[config.mk]
export PLATFORM = ihp-sg13g2
export DESIGN_NAME = wishbone_button_ctrl
export DESIGN_NICKNAME = d
export VERILOG_FILES = /design/src/rtl/wishbone_button_ctrl.sv
export SDC_FILE = /design/constraint.sdc
export NUM_CORES = 1
export LEC_CHECK = 0
export BUFFER_PORTS_ARGS = -buffer_cell sg13g2_buf_2
export CELL_PAD_IN_SITES_DETAIL_PLACEMENT = 1
export CELL_PAD_IN_SITES_GLOBAL_PLACEMENT = 2
export CORE_MARGIN = 18
export CORE_UTILIZATION = 25
export CTS_BUF_LIST = sg13g2_buf_16
export CTS_CLUSTER_SIZE = 5
export DETAILED_ROUTE_END_ITERATION = 6
export GPL_TIMING_DRIVEN = 0
export PLACE_DENSITY = 0.7
export SLEW_MARGIN = 10
export SYNTH_ARGS = -nofsm -noshare
export SYNTH_HDL_FRONTEND = slang
export SYNTH_SLANG_ARGS = --single-unit
[constraint.sdc]
create_clock -name clk -period 3.25 [get_ports clk]
set_clock_uncertainty 0.1 [all_clocks]
set_input_delay 0.325 -clock clk [delete_from_list [all_inputs] [get_ports clk]]
set_output_delay 0.325 -clock clk [all_outputs]
set_load 0.02 [all_outputs]
[src/rtl/wishbone_button_ctrl.sv]
// WISHBONE slave for NUM_BUTTONS push-buttons: 2-flop sync, counter debounce, sticky edge status, level IRQ.
// Every access is acked one cycle after the request, so back-to-back strobes complete every other cycle.
module wishbone_button_ctrl #(
  parameter int NUM_BUTTONS     = 4,
  parameter int DEBOUNCE_CYCLES = 16,
  parameter int ACTIVE_LOW      = 0
) (
  input  logic                   clk,
  input  logic                   rst,
  input  logic [31:0]            adr_i,
  input  logic [31:0]            dat_i,
  output logic [31:0]            dat_o,
  input  logic                   we_i,
  input  logic [3:0]             sel_i,
  input  logic                   stb_i,
  input  logic                   cyc_i,
  output logic                   ack_o,
  input  logic [NUM_BUTTONS-1:0] gpio_buttons,
  output logic                   irq_o
);

  localparam int N  = NUM_BUTTONS;
  localparam int CW = (DEBOUNCE_CYCLES > 2) ? $clog2(DEBOUNCE_CYCLES) : 1;
  localparam logic [CW-1:0] CNT_MAX = CW'(DEBOUNCE_CYCLES - 1);

  typedef enum logic [1:0] {
    REG_DATA   = 2'd0,
    REG_IRQ_EN = 2'd1,
    REG_STATUS = 2'd2,
    REG_EDGE   = 2'd3
  } reg_sel_e;

  logic [N-1:0]         pressed;
  logic [N-1:0]         s1_q, s2_q;
  logic [N-1:0]         db_q, db_d;
  logic [N-1:0][CW-1:0] cnt_q, cnt_d;
  logic [N-1:0]         irq_en_q, irq_en_d;
  logic [N-1:0]         edge_both_q, edge_both_d;
  logic [N-1:0]         status_q, status_d;
  logic [N-1:0]         set_ev, clr, wmask, wdat;
  logic                 ack_q, ack_d;
  logic [31:0]          dat_q, dat_d, rdata;
  logic                 req, wr_en;
  reg_sel_e             reg_sel;
  logic                 unused_bits;

  assign pressed     = (ACTIVE_LOW != 0) ? ~gpio_buttons : gpio_buttons;
  assign reg_sel     = reg_sel_e'(adr_i[3:2]);
  assign unused_bits = ^{adr_i[31:4], adr_i[1:0], dat_i, sel_i};

  // A sample that disagrees with db for DEBOUNCE_CYCLES consecutive edges is accepted.
  always_comb begin
    db_d  = db_q;
    cnt_d = cnt_q;
    for (int i = 0; i < N; i++) begin
      if (s2_q[i] == db_q[i]) begin
        cnt_d[i] = '0;
      end else if (cnt_q[i] == CNT_MAX) begin
        db_d[i]  = s2_q[i];
        cnt_d[i] = '0;
      end else begin
        cnt_d[i] = cnt_q[i] + 1'b1;
      end
    end
    set_ev = (db_d & ~db_q) | (~db_d & db_q & edge_both_q);
  end

  always_comb begin
    req         = cyc_i & stb_i & ~ack_q;
    wr_en       = req & we_i;
    wmask       = '0;
    for (int i = 0; i < N; i++) wmask[i] = sel_i[i/8];
    wdat        = dat_i[N-1:0] & wmask;
    irq_en_d    = irq_en_q;
    edge_both_d = edge_both_q;
    clr         = '0;
    rdata       = '0;
    unique case (reg_sel)
      REG_DATA:   rdata[N-1:0] = db_q;
      REG_IRQ_EN: begin
        rdata[N-1:0] = irq_en_q;
        if (wr_en) irq_en_d = (irq_en_q & ~wmask) | wdat;
      end
      REG_STATUS: begin
        rdata[N-1:0] = status_q;
        if (wr_en) clr = wdat;
      end
      REG_EDGE:   begin
        rdata[N-1:0] = edge_both_q;
        if (wr_en) edge_both_d = (edge_both_q & ~wmask) | wdat;
      end
      default:    rdata = '0;
    endcase
    // Set has priority over a same-cycle write-1-to-clear.
    status_d = (status_q & ~clr) | set_ev;
    ack_d    = req;
    dat_d    = req ? rdata : '0;
  end

  always_ff @(posedge clk or posedge rst) begin
    if (rst) begin
      s1_q        <= '0;
      s2_q        <= '0;
      db_q        <= '0;
      cnt_q       <= '0;
      irq_en_q    <= '0;
      edge_both_q <= '0;
      status_q    <= '0;
      ack_q       <= 1'b0;
      dat_q       <= '0;
    end else begin
      s1_q        <= pressed;
      s2_q        <= s1_q;
      db_q        <= db_d;
      cnt_q       <= cnt_d;
      irq_en_q    <= irq_en_d;
      edge_both_q <= edge_both_d;
      status_q    <= status_d;
      ack_q       <= ack_d;
      dat_q       <= dat_d;
    end
  end

  assign ack_o = ack_q;
  assign dat_o = dat_q;
  assign irq_o = |(status_q & irq_en_q);

endmodule

# Word level (Yosys, flattened, before mapping)
# Cells that the tools add are included.
# totals
register_bits	45
input_bits	77
elab_cells	71
# classes
addsub	4
eq_ne	11
mux	20
bitwise	20
reduce_logical	4
# ops
operator	n
$mux W4	11
$and A4 B4 Y4	8
$add A4 B1 Y4 const B	4
$eq A4 B4 Y1 const B	4
$not A4 Y4	4
$or A4 B4 Y4	4
$pmux W4 S4	1
$mux W1	8
$eq A1 B1 Y1	4
$eq A2 B2 Y1 const B	2
$reduce_and A2 Y1	2
$reduce_or A4 Y1	1
$and A1 B1 Y1	3
$eq A2 B1 Y1 const B	1
$logic_not A2 Y1	1
$not A1 Y1	1

# Longest topological paths before layout
# Gate-level depths: netlist of run 1.
# depth
depth_word	8
mapped_depth	4

# Worst setup path after synthesis of run 1
# No wires, ideal clock.
# synth_path
path_type	input to register
from	input adr_i[2]
to	register irq_en_q[1]
setup_ps	122
arrival_ps	847
required_time_ps	3028
setup_slack_ps	2181
path_stages	4
n_path_buf	1
path_cell_list	buf_8 nand3_1 nor3_2 mux2_1
# synth_via
elab_chain_len	2
# synth_rtl
item	line_no	text
start, declared	10	input logic [31:0] adr_i,
$eq A2 B1 Y1	78	unique case (reg_sel)
$reduce_and A2 Y1 (no line)	--	
end signal, assigned	116	irq_en_q <= irq_en_d;
end, declared	37	logic [N-1:0] irq_en_q, irq_en_d;
# No other way between the ends.
# A chain may end at the register's enable or synchronous reset.

# Final worst setup path of run 1
# layout_path
from	input adr_i[3]
to	register irq_en_q[3]
# Same word-level chain as after synthesis.

==> results of run 1 <==
sequential cells by signal (all words and copies together) (netlist names):
| name | count |
|---|---|
| ack_o | 1 |
| cnt_q | 16 |
| dat_o | 4 |
| db_q | 4 |
| edge_both_q | 4 |
| irq_en_q | 4 |
| s1_q | 4 |
| s2_q | 4 |
| status_q | 4 |
cell usage after synthesis, types with 4 or more instances:
master,count
sg13g2_nor2_1,17
sg13g2_nand2_1,5
sg13g2_nand3b_1,5
sg13g2_mux2_1,12
sg13g2_a21o_1,4
sg13g2_nor2b_1,5
sg13g2_nand4_1,8
sg13g2_mux4_1,4
sg13g2_buf_1,28
sg13g2_nand2b_1,4
sg13g2_xnor2_1,8
sg13g2_a21oi_1,4
sg13g2_inv_1,4
sg13g2_nand3_1,5
sg13g2_xor2_1,8
sg13g2_dfrbpq_1,45
per-stage QoR:
step                      worst slack (ns)  hold slack [ns]  instances
after floorplan                       1.83           0.0836        202
after global placement                1.43           0.0842        221
after detailed placement              1.98           0.0848        229
after CTS                             2.14           0.0880        241
after global routing                  2.08           0.0916        241
final                                 2.15           0.0900        241
cell families (layout without fill, tap and decap cells):
group	count (synthesis)	count (layout)	synth area share, %
DFF	45	45	59.8
buffers and inverters	35	74	7.53
AOI/OAI and AO/OA	10	10	2.95
and+or+nand+nor	52	52	13.1
xor gates and xnor gates	16	16	6.30
muxes	16	16	10.0
other	1	28	0.197
power groups by stage:
stage	clock, µW	combinational (µW)	sequential (µW)
after global routing	606	91.6	816
after floorplan	0	62.8	813
after CTS	583	81.6	812
after global placement	0	77.6	818
final	571	82.7	811
after detailed placement	0	81.4	817
layer usage:
layer,wire length (µm),vias to the layer above
Metal1,-,714
Metal2,3250,524
Metal3,2860,0
Metal4,0,0
Metal5,0,-
layout make-up:
type                       count  area, µm²
clock buffer                   9        408
clock inverter                 3       16.3
sequential                    45       2200
fill                        1001       9640
timing repair buffer          27        230
inverter                       4       21.8
buffer                        31        256
tie                           28        203
multi-input combinational     94       1200
critical path, delay by kind of cell:
family / cells / cell delay [ns]
buffers and inverters: 2 / 0.25
muxes: 1 / 0.21
and+or+nand+nor: 1 / 0.26
path summary, 6_finish.rpt:
kind                              startpoint                         end  slack [ns]  cells past startpoint
setup / recovery                    adr_i[3]     irq_en_q[3]$_DFFE_PP0P_        2.15                      4
hold / removal             s1_q[3]$_DFF_PP0_           s2_q[3]$_DFF_PP0_        0.09                      0
setup reg to reg             ack_o$_DFF_PP0_  edge_both_q[3]$_DFFE_PP0P_        2.16                      4
hold reg to reg            s1_q[3]$_DFF_PP0_           s2_q[3]$_DFF_PP0_        0.09                      0
max in group asynchronous                rst          cnt_q[2]$_DFF_PP0_        2.19                      4
min in group asynchronous                rst          cnt_q[7]$_DFF_PP0_        0.48                      3
==> run summary, run 1 <==
Total Wirelength: 6.11 mm
tap cells: 0
switching part of the total: 15.4%
kind of critical path: in2reg
static leakage: 0.606 µW
Power, Total: 1460 µW
delay of the slowest critical-path stage: 0.26 ns
number of hold violations in the final report: 0
number of different library cells in the post-synthesis netlist: 22
internal power of the cells: 1240 µW
number of pins exceeding their max-slew limit in the final report: 0
pins over their fanout limit: 0
Final TNS setup: 0 ns
Max VDD drop: 2.14 mV
actual slew at the worst max-slew pin: 0.260 ns
Post-Route Utilization: 32.0%
RSZ-0062 raised after global routing: false
hold-fix buffer count after cts: 0
DR vias: 1238
cells resized by post-CTS repair: 0
length of the first detailed-routing pass in iterations: 3
total I/O pin count: 111
minimum period implied by the final worst setup slack: 1.10 ns
final setup violation count: 0
vias in the first global route: 1414
DIE WIDTH: 157 µm
total clock buffers created by CTS: 9
final instance area: 0.00454 mm²
weighted congestion reported at the end of routability-driven placement: 0.495
number of H-tree levels: 3
quantity of I/O buffers inserted on ports: 19
share of layout cells above drive strength 1: 13.7%
Layout area overhead: 23.1%
insertion delay to the later sink of the worst-skew pair: 0.16 ns
count of synthesis-stage warnings from yosys: 1
antenna violations before repair: 0
detailed-route vias per instance: 5.14
number of buffers inserted by post-CTS setup repair: 0
row count: 31
Synth Area per Inst: 21.1 µm²
drt first-iter violations: 29
number of sinks handled by clock tree synthesis: 45
most area-hungry cell type in the Yosys netlist: sg13g2_dfrbpq_1
leading cell type in the layout, fill and taps excluded: sg13g2_dfrbpq_1
most area-consuming cells after synthesis: sg13g2_dfrbpq_1, sg13g2_mux2_1, sg13g2_buf_1
result of the run: finished clean
slowest stage cell on the critical path: sg13g2_nor3_2
data arrival time of the critical path: 1.04 ns
DRC violations left: 0
most frequent cells in the layout: sg13g2_dfrbpq_1, sg13g2_buf_1, sg13g2_tielo
area share of the largest cell type after synthesis: 59.8%
cell-by-cell listing of the critical path: buf_4, buf_1, nor3_2, mux2_1
sequential power share: 55.4%
deepest clock path buffer count: 2
prevailing post-synth register cell: sg13g2_dfrbpq_1
wire length per cell after detailed routing: 25.4 µm
overall die area: 0.0248 mm²
aggregate global routing overflow: 0
synthesized instance count: 175
reported net switching power: 226 µW
placed cell area: 0.00411 mm²
Comb power frac: 5.6%
Metal3 layer usage reported by global route: 6.51%
number of max-capacitance violations reported: 0
height of the die: 157 µm
clock transition at the registers of the reported paths: 0.02 ns
clock network fraction of total power: 39.0%
largest fanout on the critical path: 8
overall global routing resource usage: 3.66%
core region area: 0.0142 mm²
Antenna Nets Post-Route: 0
PwrDens: 323 mW/mm²
routing usage on Metal4: 0%
share of synthesized area occupied by flip-flops and latches: 59.8%
cell area after synthesis: 0.00369 mm²
final HPWL from detailed placement: 4.77 mm
global-route wire length before repair: 9.52 mm
Hold Crit Class: reg2reg
buffer type at the clock tree root: sg13g2_buf_16
global-route Metal2 utilization: 8.28%
CP Launch Type: primary input
CP Data Required Time: 3.19 ns
highest achievable clock rate: 912 MHz
pin count of the biggest net entering global routing: 9
Critical Path End Type: register
Relative slew margins: 89.6%
nets: 317
starting density of the core: 26.0%
most congested layer reported by global routing: Metal2
clock tree from TritonCTS: done
final antenna diode count: 0
Seq cells post-synth: 45
final critical-path share of the clock period: 33.7%
Note: power is estimated with default switching activity, not from simulation.
==> run 2: changes to the inputs <==
--- a/config.mk
+++ b/config.mk
@@ -14,7 +14,7 @@
 export CTS_CLUSTER_SIZE = 5
 export DETAILED_ROUTE_END_ITERATION = 6
 export GPL_TIMING_DRIVEN = 0
-export PLACE_DENSITY = 0.7
+export PLACE_DENSITY = 0.73
 export SLEW_MARGIN = 10
 export SYNTH_ARGS = -nofsm -noshare
 export SYNTH_HDL_FRONTEND = slang
==> constraint.sdc (replaced) <==
create_clock -name clk -period 1 [get_ports clk]
set_clock_uncertainty 0.1 [all_clocks]
set_input_delay 0.1 -clock clk [delete_from_list [all_inputs] [get_ports clk]]
set_output_delay 0.1 -clock clk [all_outputs]
set_load 0.02 [all_outputs]
==> run 2 against run 1 <==
  * Setup slack worse by 2.1 ns
  * Sequential cell count unchanged
  * Routed wire length up 4.0%
  * Highest routed layer is now Metal4
  * Count of clock-buffer cells in the layout unchanged
  * Critical path depth up 1
  * Non-clock buffer count up 10
  * Via count up 5.1%
  * Global-route usage up 0.11 points
  * First-iteration DRC count up 3.4%
  * Combinational power rose to 3.5 times the previous value
  * Final cell count up 4.1%
==> run summary, run 2 (synthesized netlist as in run 1, its figures left out) <==
clock network fraction of total power: 39.0% (about the same)
final antenna diode count: 0 (unchanged)
most frequent cells in the layout: sg13g2_dfrbpq_1, sg13g2_buf_1, sg13g2_tielo (unchanged)
Hold Crit Class: in2reg (was reg2reg)
number of max-capacitance violations reported: 0 (unchanged)
internal power of the cells: 4040 µW (was 1240 µW)
DIE WIDTH: 157 µm (unchanged)
highest achievable clock rate: 1020 MHz
RSZ-0062 raised after global routing: true (was false)
pin count of the biggest net entering global routing: 9 (unchanged)
PwrDens: 1030 mW/mm² (was 323 mW/mm²)
deepest clock path buffer count: 2 (unchanged)
final critical-path share of the clock period: 98.1%
starting density of the core: 26.0% (unchanged)
vias in the first global route: 1447 (was 1414)
total clock buffers created by CTS: 9 (unchanged)
reported net switching power: 762 µW (was 226 µW)
buffer type at the clock tree root: sg13g2_buf_16 (unchanged)
kind of critical path: reg2reg (was in2reg)
drt first-iter violations: 30 (was 29)
nets: 327 (was 317)
DR vias: 1301 (was 1238)
quantity of I/O buffers inserted on ports: 19 (unchanged)
final HPWL from detailed placement: 4.75 mm (was 4.77 mm)
Layout area overhead: 27.0% (was 23.1%)
actual slew at the worst max-slew pin: 0.260 ns (about the same)
Relative slew margins: 89.6% (about the same)
Setup WS post-layout: 0.0193 ns (was 2.15 ns)
leading cell type in the layout, fill and taps excluded: sg13g2_dfrbpq_1 (unchanged)
CP Data Required Time: 0.94 ns (was 3.19 ns)
height of the die: 157 µm (unchanged)
length of the first detailed-routing pass in iterations: 4 (was 3)
total I/O pin count: 111 (unchanged)
wire length per cell after detailed routing: 25.3 µm (was 25.4 µm)
final setup violation count: 0 (unchanged)
number of sinks handled by clock tree synthesis: 45 (unchanged)
Antenna Nets Post-Route: 0 (unchanged)
weighted congestion reported at the end of routability-driven placement: 0.512 (was 0.495)
number of H-tree levels: 3 (unchanged)
antenna violations before repair: 0 (unchanged)
row count: 31 (unchanged)
number of pins exceeding their max-slew limit in the final report: 0 (unchanged)
Most flops, register: cnt_q (unchanged)
Final TNS setup: 0 ns (unchanged)
pins over their fanout limit: 0 (unchanged)
tap cells: 0 (unchanged)
CP Launch Type: register (was primary input)
largest fanout on the critical path: 4 (was 8)
DRC violations left: 0 (unchanged)
static leakage: 0.603 µW (was 0.606 µW)
overall global routing resource usage: 3.77% (was 3.66%)
global-route wire length before repair: 9.92 mm (was 9.52 mm)
Comb power frac: 6.0% (was 5.6%)
Metal3 layer wire length in the routed design: 2.97 mm (was 2.86 mm)
share of layout cells above drive strength 1: 14.7% (was 13.7%)
aggregate global routing overflow: 0 (unchanged)
overall die area: 0.0248 mm² (unchanged)
result of the run: finished clean (unchanged)
clock tree from TritonCTS: done (unchanged)
flip-flop count of the largest register after layout: 16 (unchanged)
detailed-route vias per instance: 5.18 (was 5.14)
data arrival time of the critical path: 0.92 ns (was 1.04 ns)
core region area: 0.0142 mm² (unchanged)
Place WS: -0.0858 ns (was 1.98 ns)
switching part of the total: 15.9% (was 15.4%)
Critical Path End Type: register (unchanged)
sequential power share: 55.0% (was 55.4%)
wire length on Metal4: 53 µm (was 0 µm)
Max VDD drop: 9.08 mV (was 2.14 mV)
insertion delay to the later sink of the worst-skew pair: 0.16 ns (about the same)
cells resized by post-CTS repair: 0 (unchanged)
Metal2 routed wirelength after detailed routing: 3.33 mm (was 3.25 mm)
Total Wirelength: 6.36 mm (was 6.11 mm)
clock transition at the registers of the reported paths: 0.02 ns (about the same)
number of filler instances in the final layout: 978 (was 1001)
minimum period implied by the final worst setup slack: 0.981 ns
number of hold violations in the final report: 0 (unchanged)
-- run 2: changes by cell type in the layout (fill, tap and decap cells not counted), sizes merged --
cell	delta
buf	+6
dlygate4sd3	+4
-- run 2: path summary, 6_finish.rpt --
kind / startpoint / to / slack, ns / depth (start not counted)
worst min-delay path: dat_i[3] / edge_both_q[3]$_DFFE_PP0P_ / 0.05 / 2
min in group asynchronous: rst / cnt_q[7]$_DFF_PP0_ / 0.22 / 3
worst max-delay path: ack_o$_DFF_PP0_ / edge_both_q[0]$_DFFE_PP0P_ / 0.02 / 5
worst min register to register: s1_q[1]$_DFF_PP0_ / s2_q[1]$_DFF_PP0_ / 0.09 / 0
max in group asynchronous: rst / cnt_q[10]$_DFF_PP0_ / 0.19 / 4
worst max register to register: ack_o$_DFF_PP0_ / edge_both_q[0]$_DFFE_PP0P_ / 0.02 / 5
-- run 2: repair_timing --
action | in CTS | in global routing
hold endpoints to repair | 4 | 0
endpoints found under the setup margin | 8 | 8
hold buffers | 4 | 0
pin swaps | 2 | 1
setup buffers | 5 | 1
-- run 2: worst max-delay path, stage by stage (launching register included) --
cell             delay [ns]
sg13g2_dfrbpq_2        0.18
sg13g2_nand3b_1        0.10
sg13g2_buf_4           0.10
sg13g2_nor3_2          0.11
sg13g2_buf_8           0.11
sg13g2_mux2_1          0.16
-- run 2: per-layer routing --
layer   up-vias  share of wire [%]  track usage (%)
Metal5        -                  0                0
Metal4        0               0.83                0
Metal3       13                 47             6.39
Metal2      557                 52             8.95
Metal1      731                  -                -
-- run 2: power by group through the flow --
stage	combinational, µW	clock, µW	sequential, µW
after floorplan	204	0	2640
after global placement	252	0	2660
after detailed placement	265	0	2660
after CTS	283	1910	2640
after global routing	319	1980	2650
final	287	1870	2640
-- run 2: per-stage QoR --
step / hold slack (ns) / utilization (%) / instance area (µm²) / instances / power (µW)
finish: 0.0514 / 33.0 / 4680 / 251 / 4800
CTS: 0.0392 / 33.0 / 4670 / 250 / 4830
global placement: 0.0838 / 28.6 / 4060 / 221 / 2910
global route: 0.0430 / 33.0 / 4680 / 251 / 4950
detailed placement: 0.0848 / 29.0 / 4120 / 229 / 2920
floorplan: 0.0322 / - / 3880 / 202 / 2850
-- run 2: layout make-up --
cell class	instances	area [µm²]	share of cell area, %
clock buffer	9	408	8.72
buffer	31	256	5.47
clock inverter	3	16.3	0.349
multi-input combinational	94	1200	25.5
timing repair buffer	37	372	7.95
tie	28	203	4.34
sequential	45	2210	47.1
inverter	4	23.6	0.504
==> run 3: changes to the inputs <==
--- a/config.mk
+++ b/config.mk
@@ -10,7 +10,6 @@
 export CELL_PAD_IN_SITES_GLOBAL_PLACEMENT = 2
 export CORE_MARGIN = 18
 export CORE_UTILIZATION = 25
-export CTS_BUF_LIST = sg13g2_buf_16
 export CTS_CLUSTER_SIZE = 5
 export DETAILED_ROUTE_END_ITERATION = 6
 export GPL_TIMING_DRIVEN = 0
==> run 3 against run 2 <==
  * Design area down 4.5%
  * Fmax grew 0.40%
  * Sequential power hardly changed
  * Count of clock-buffer cells in the layout is the same
  * First-iteration DRC count down 3.3%
  * Non-clock buffer count up 4
  * Final cell count grew 1.6%
  * Power decreased by 24%
  * Die area unchanged
  * Combinational power rose by 4%
==> run summary, run 3 (synthesized netlist as in run 1, its figures left out) <==
Final TNS setup: 0 ns (unchanged)
leading cell type in the layout, fill and taps excluded: sg13g2_dfrbpq_1 (unchanged)
weighted congestion reported at the end of routability-driven placement: 0.512 (unchanged)
actual slew at the worst max-slew pin: 0.264 ns (was 0.260 ns)
flip-flop count of the largest register after layout: 16 (unchanged)
routing usage on Metal4: 0% (unchanged)
hold slack final: 0.0411 ns (was 0.0514 ns)
final HPWL from detailed placement: 4.75 mm (unchanged)
row count: 31 (unchanged)
overall global routing resource usage: 3.73% (was 3.77%)
kind of critical path: reg2reg (unchanged)
number of hold violations in the final report: 0 (unchanged)
tap cells: 0 (unchanged)
number of pins exceeding their max-slew limit in the final report: 0 (unchanged)
Antenna Nets Post-Route: 0 (unchanged)
DIE WIDTH: 157 µm (unchanged)
static leakage: 0.607 µW (was 0.603 µW)
pins over their fanout limit: 0 (unchanged)
final critical-path share of the clock period: 97.7% (was 98.1%)
source of the worst hold timing path: adr_i[2] (was dat_i[3])
final antenna diode count: 0 (unchanged)
global-route wire length before repair: 9.92 mm (unchanged)
most frequent cells in the layout: sg13g2_dfrbpq_1, sg13g2_buf_1, sg13g2_tielo (unchanged)
Max VDD drop: 6.22 mV (was 9.08 mV)
core region area: 0.0142 mm² (unchanged)
number of H-tree levels: 3 (unchanged)
R2R setup slack: 0.02 ns (about the same)
wire length per cell after detailed routing: 24.9 µm (was 25.3 µm)
data arrival time of the critical path: 0.99 ns (was 0.92 ns)
final setup violation count: 0 (unchanged)
CP Data Required Time: 1.01 ns (was 0.94 ns)
antenna violations before repair: 0 (unchanged)
quantity of I/O buffers inserted on ports: 19 (unchanged)
startpoint of the worst register-to-register path: ack_o$_DFF_PP0_ (unchanged)
Post-Route Utilization: 31.6% (was 33.0%)
vias in the first global route: 1466 (was 1447)
buffer type at the clock tree root: sg13g2_buf_4 (was sg13g2_buf_16)
endpoint of the worst-slack reg-to-reg timing path: edge_both_q[0]$_DFFE_PP0P_ (unchanged)
share of layout cells above drive strength 1: 14.9% (was 14.7%)
total clock buffers created by CTS: 9 (unchanged)
number of sinks handled by clock tree synthesis: 45 (unchanged)
aggregate global routing overflow: 0 (unchanged)
drt first-iter violations: 29 (was 30)
endpoint of the worst hold path: dat_o[1]$_DFF_PP0_ (was edge_both_q[3]$_DFFE_PP0P_)
nets: 331 (was 327)
Critical Path End Type: register (unchanged)
DRC violations left: 0 (unchanged)
starting density of the core: 26.0% (unchanged)
depth of the worst register-to-register path: 5 (unchanged)
number of max-capacitance violations reported: 0 (unchanged)
minimum period implied by the final worst setup slack: 0.977 ns (was 0.981 ns)
clock transition at the registers of the reported paths: 0.05 ns (was 0.02 ns)
DR vias: 1298 (was 1301)
Hold Crit Class: in2reg (unchanged)
Layout area overhead: 21.4% (was 27.0%)
global-route Metal2 utilization: 8.71% (was 8.95%)
clock tree from TritonCTS: done (unchanged)
height of the die: 157 µm (unchanged)
highest achievable clock rate: 1020 MHz (about the same)
CP Launch Type: register (unchanged)
Place WS: -0.0858 ns (unchanged)
count of cells along the worst hold path: 3 (was 2)
pin count of the biggest net entering global routing: 9 (unchanged)
deepest clock path buffer count: 2 (unchanged)
result of the run: finished clean (unchanged)
PwrDens: 819 mW/mm² (was 1030 mW/mm²)
largest fanout on the critical path: 4 (unchanged)
insertion delay to the later sink of the worst-skew pair: 0.23 ns (was 0.16 ns)
overall die area: 0.0248 mm² (unchanged)
Most flops, register: cnt_q (unchanged)
Setup WS post-layout: 0.0232 ns (was 0.0193 ns)
Metal3 layer usage reported by global route: 6.44% (was 6.39%)
Total Wirelength: 6.34 mm (was 6.36 mm)
length of the first detailed-routing pass in iterations: 4 (unchanged)
most congested layer reported by global routing: Metal2 (unchanged)
Relative slew margins: 89.5% (was 89.6%)
RSZ-0062 raised after global routing: true (unchanged)
detailed-route vias per instance: 5.09 (was 5.18)
total I/O pin count: 111 (unchanged)
-- run 3: cell types whose count changed in the layout (fill, tap and decap cells not counted), sizes merged --
cell | before | now
dlygate4sd3 | 4 | 8
-- run 3: cell type report --
cell class	instances	area, µm²
tie	28	203
buffer	31	256
clock inverter	3	16.3
inverter	4	23.6
timing repair buffer	41	437
multi-input combinational	94	1200
fill	1000	9700
clock buffer	9	131
sequential	45	2210
-- run 3: timing repair --
action / 4_1_cts / 5_1_grt
hold buffers: 8 / 0
hold endpoints to repair: 12 / 0
endpoints found under the setup margin: 8 / 9
resized for setup: 0 / 1
setup buffers: 5 / 1
pin swaps: 2 / 1
-- run 3: critical path, cell delays in order (launching register included) --
cell             delay, ns
sg13g2_dfrbpq_2       0.19
sg13g2_nand3b_1       0.10
sg13g2_buf_4          0.10
sg13g2_nor3_2         0.11
sg13g2_buf_8          0.11
sg13g2_mux2_1         0.16
-- run 3: per-layer routing --
| metal | vias up | wire length, µm |
|---|---|---|
| Metal3 | 6 | 2970 |
| Metal4 | 0 | 14 |
| Metal1 | 738 | - |
| Metal5 | - | 0 |
| Metal2 | 554 | 3360 |
-- run 3: stage by stage --
step,power (µW),instances,area (µm²)
floorplan,2850,202,3880
global placement,2910,221,4060
detailed placement,2920,229,4120
CTS,3680,254,4460
global route,3800,255,4470
finish,3660,255,4470
-- run 3: how the worst max path moves through the flow --
stage               cells past startpoint                    endpoint             from  slack (ns)
floorplan                               4  edge_both_q[0]$_DFFE_PP0P_  ack_o$_DFF_PP0_        0.02
global placement                        4  edge_both_q[3]$_DFFE_PP0P_  ack_o$_DFF_PP0_       -0.08
detailed placement                      4  edge_both_q[1]$_DFFE_PP0P_  ack_o$_DFF_PP0_       -0.09
CTS                                     5  edge_both_q[0]$_DFFE_PP0P_  ack_o$_DFF_PP0_        0.02
global route                            5  edge_both_q[0]$_DFFE_PP0P_  ack_o$_DFF_PP0_       -0.02
finish                                  5  edge_both_q[0]$_DFFE_PP0P_  ack_o$_DFF_PP0_        0.02
-- run 3: report_power, final --
part / total [µW] / switching [µW] / internal [µW]
Combinational: 298 / 144 / 154
Clock: 737 / 397 / 340
Sequential: 2630 / 64.3 / 2560
Total: 3660 / 605 / 3060
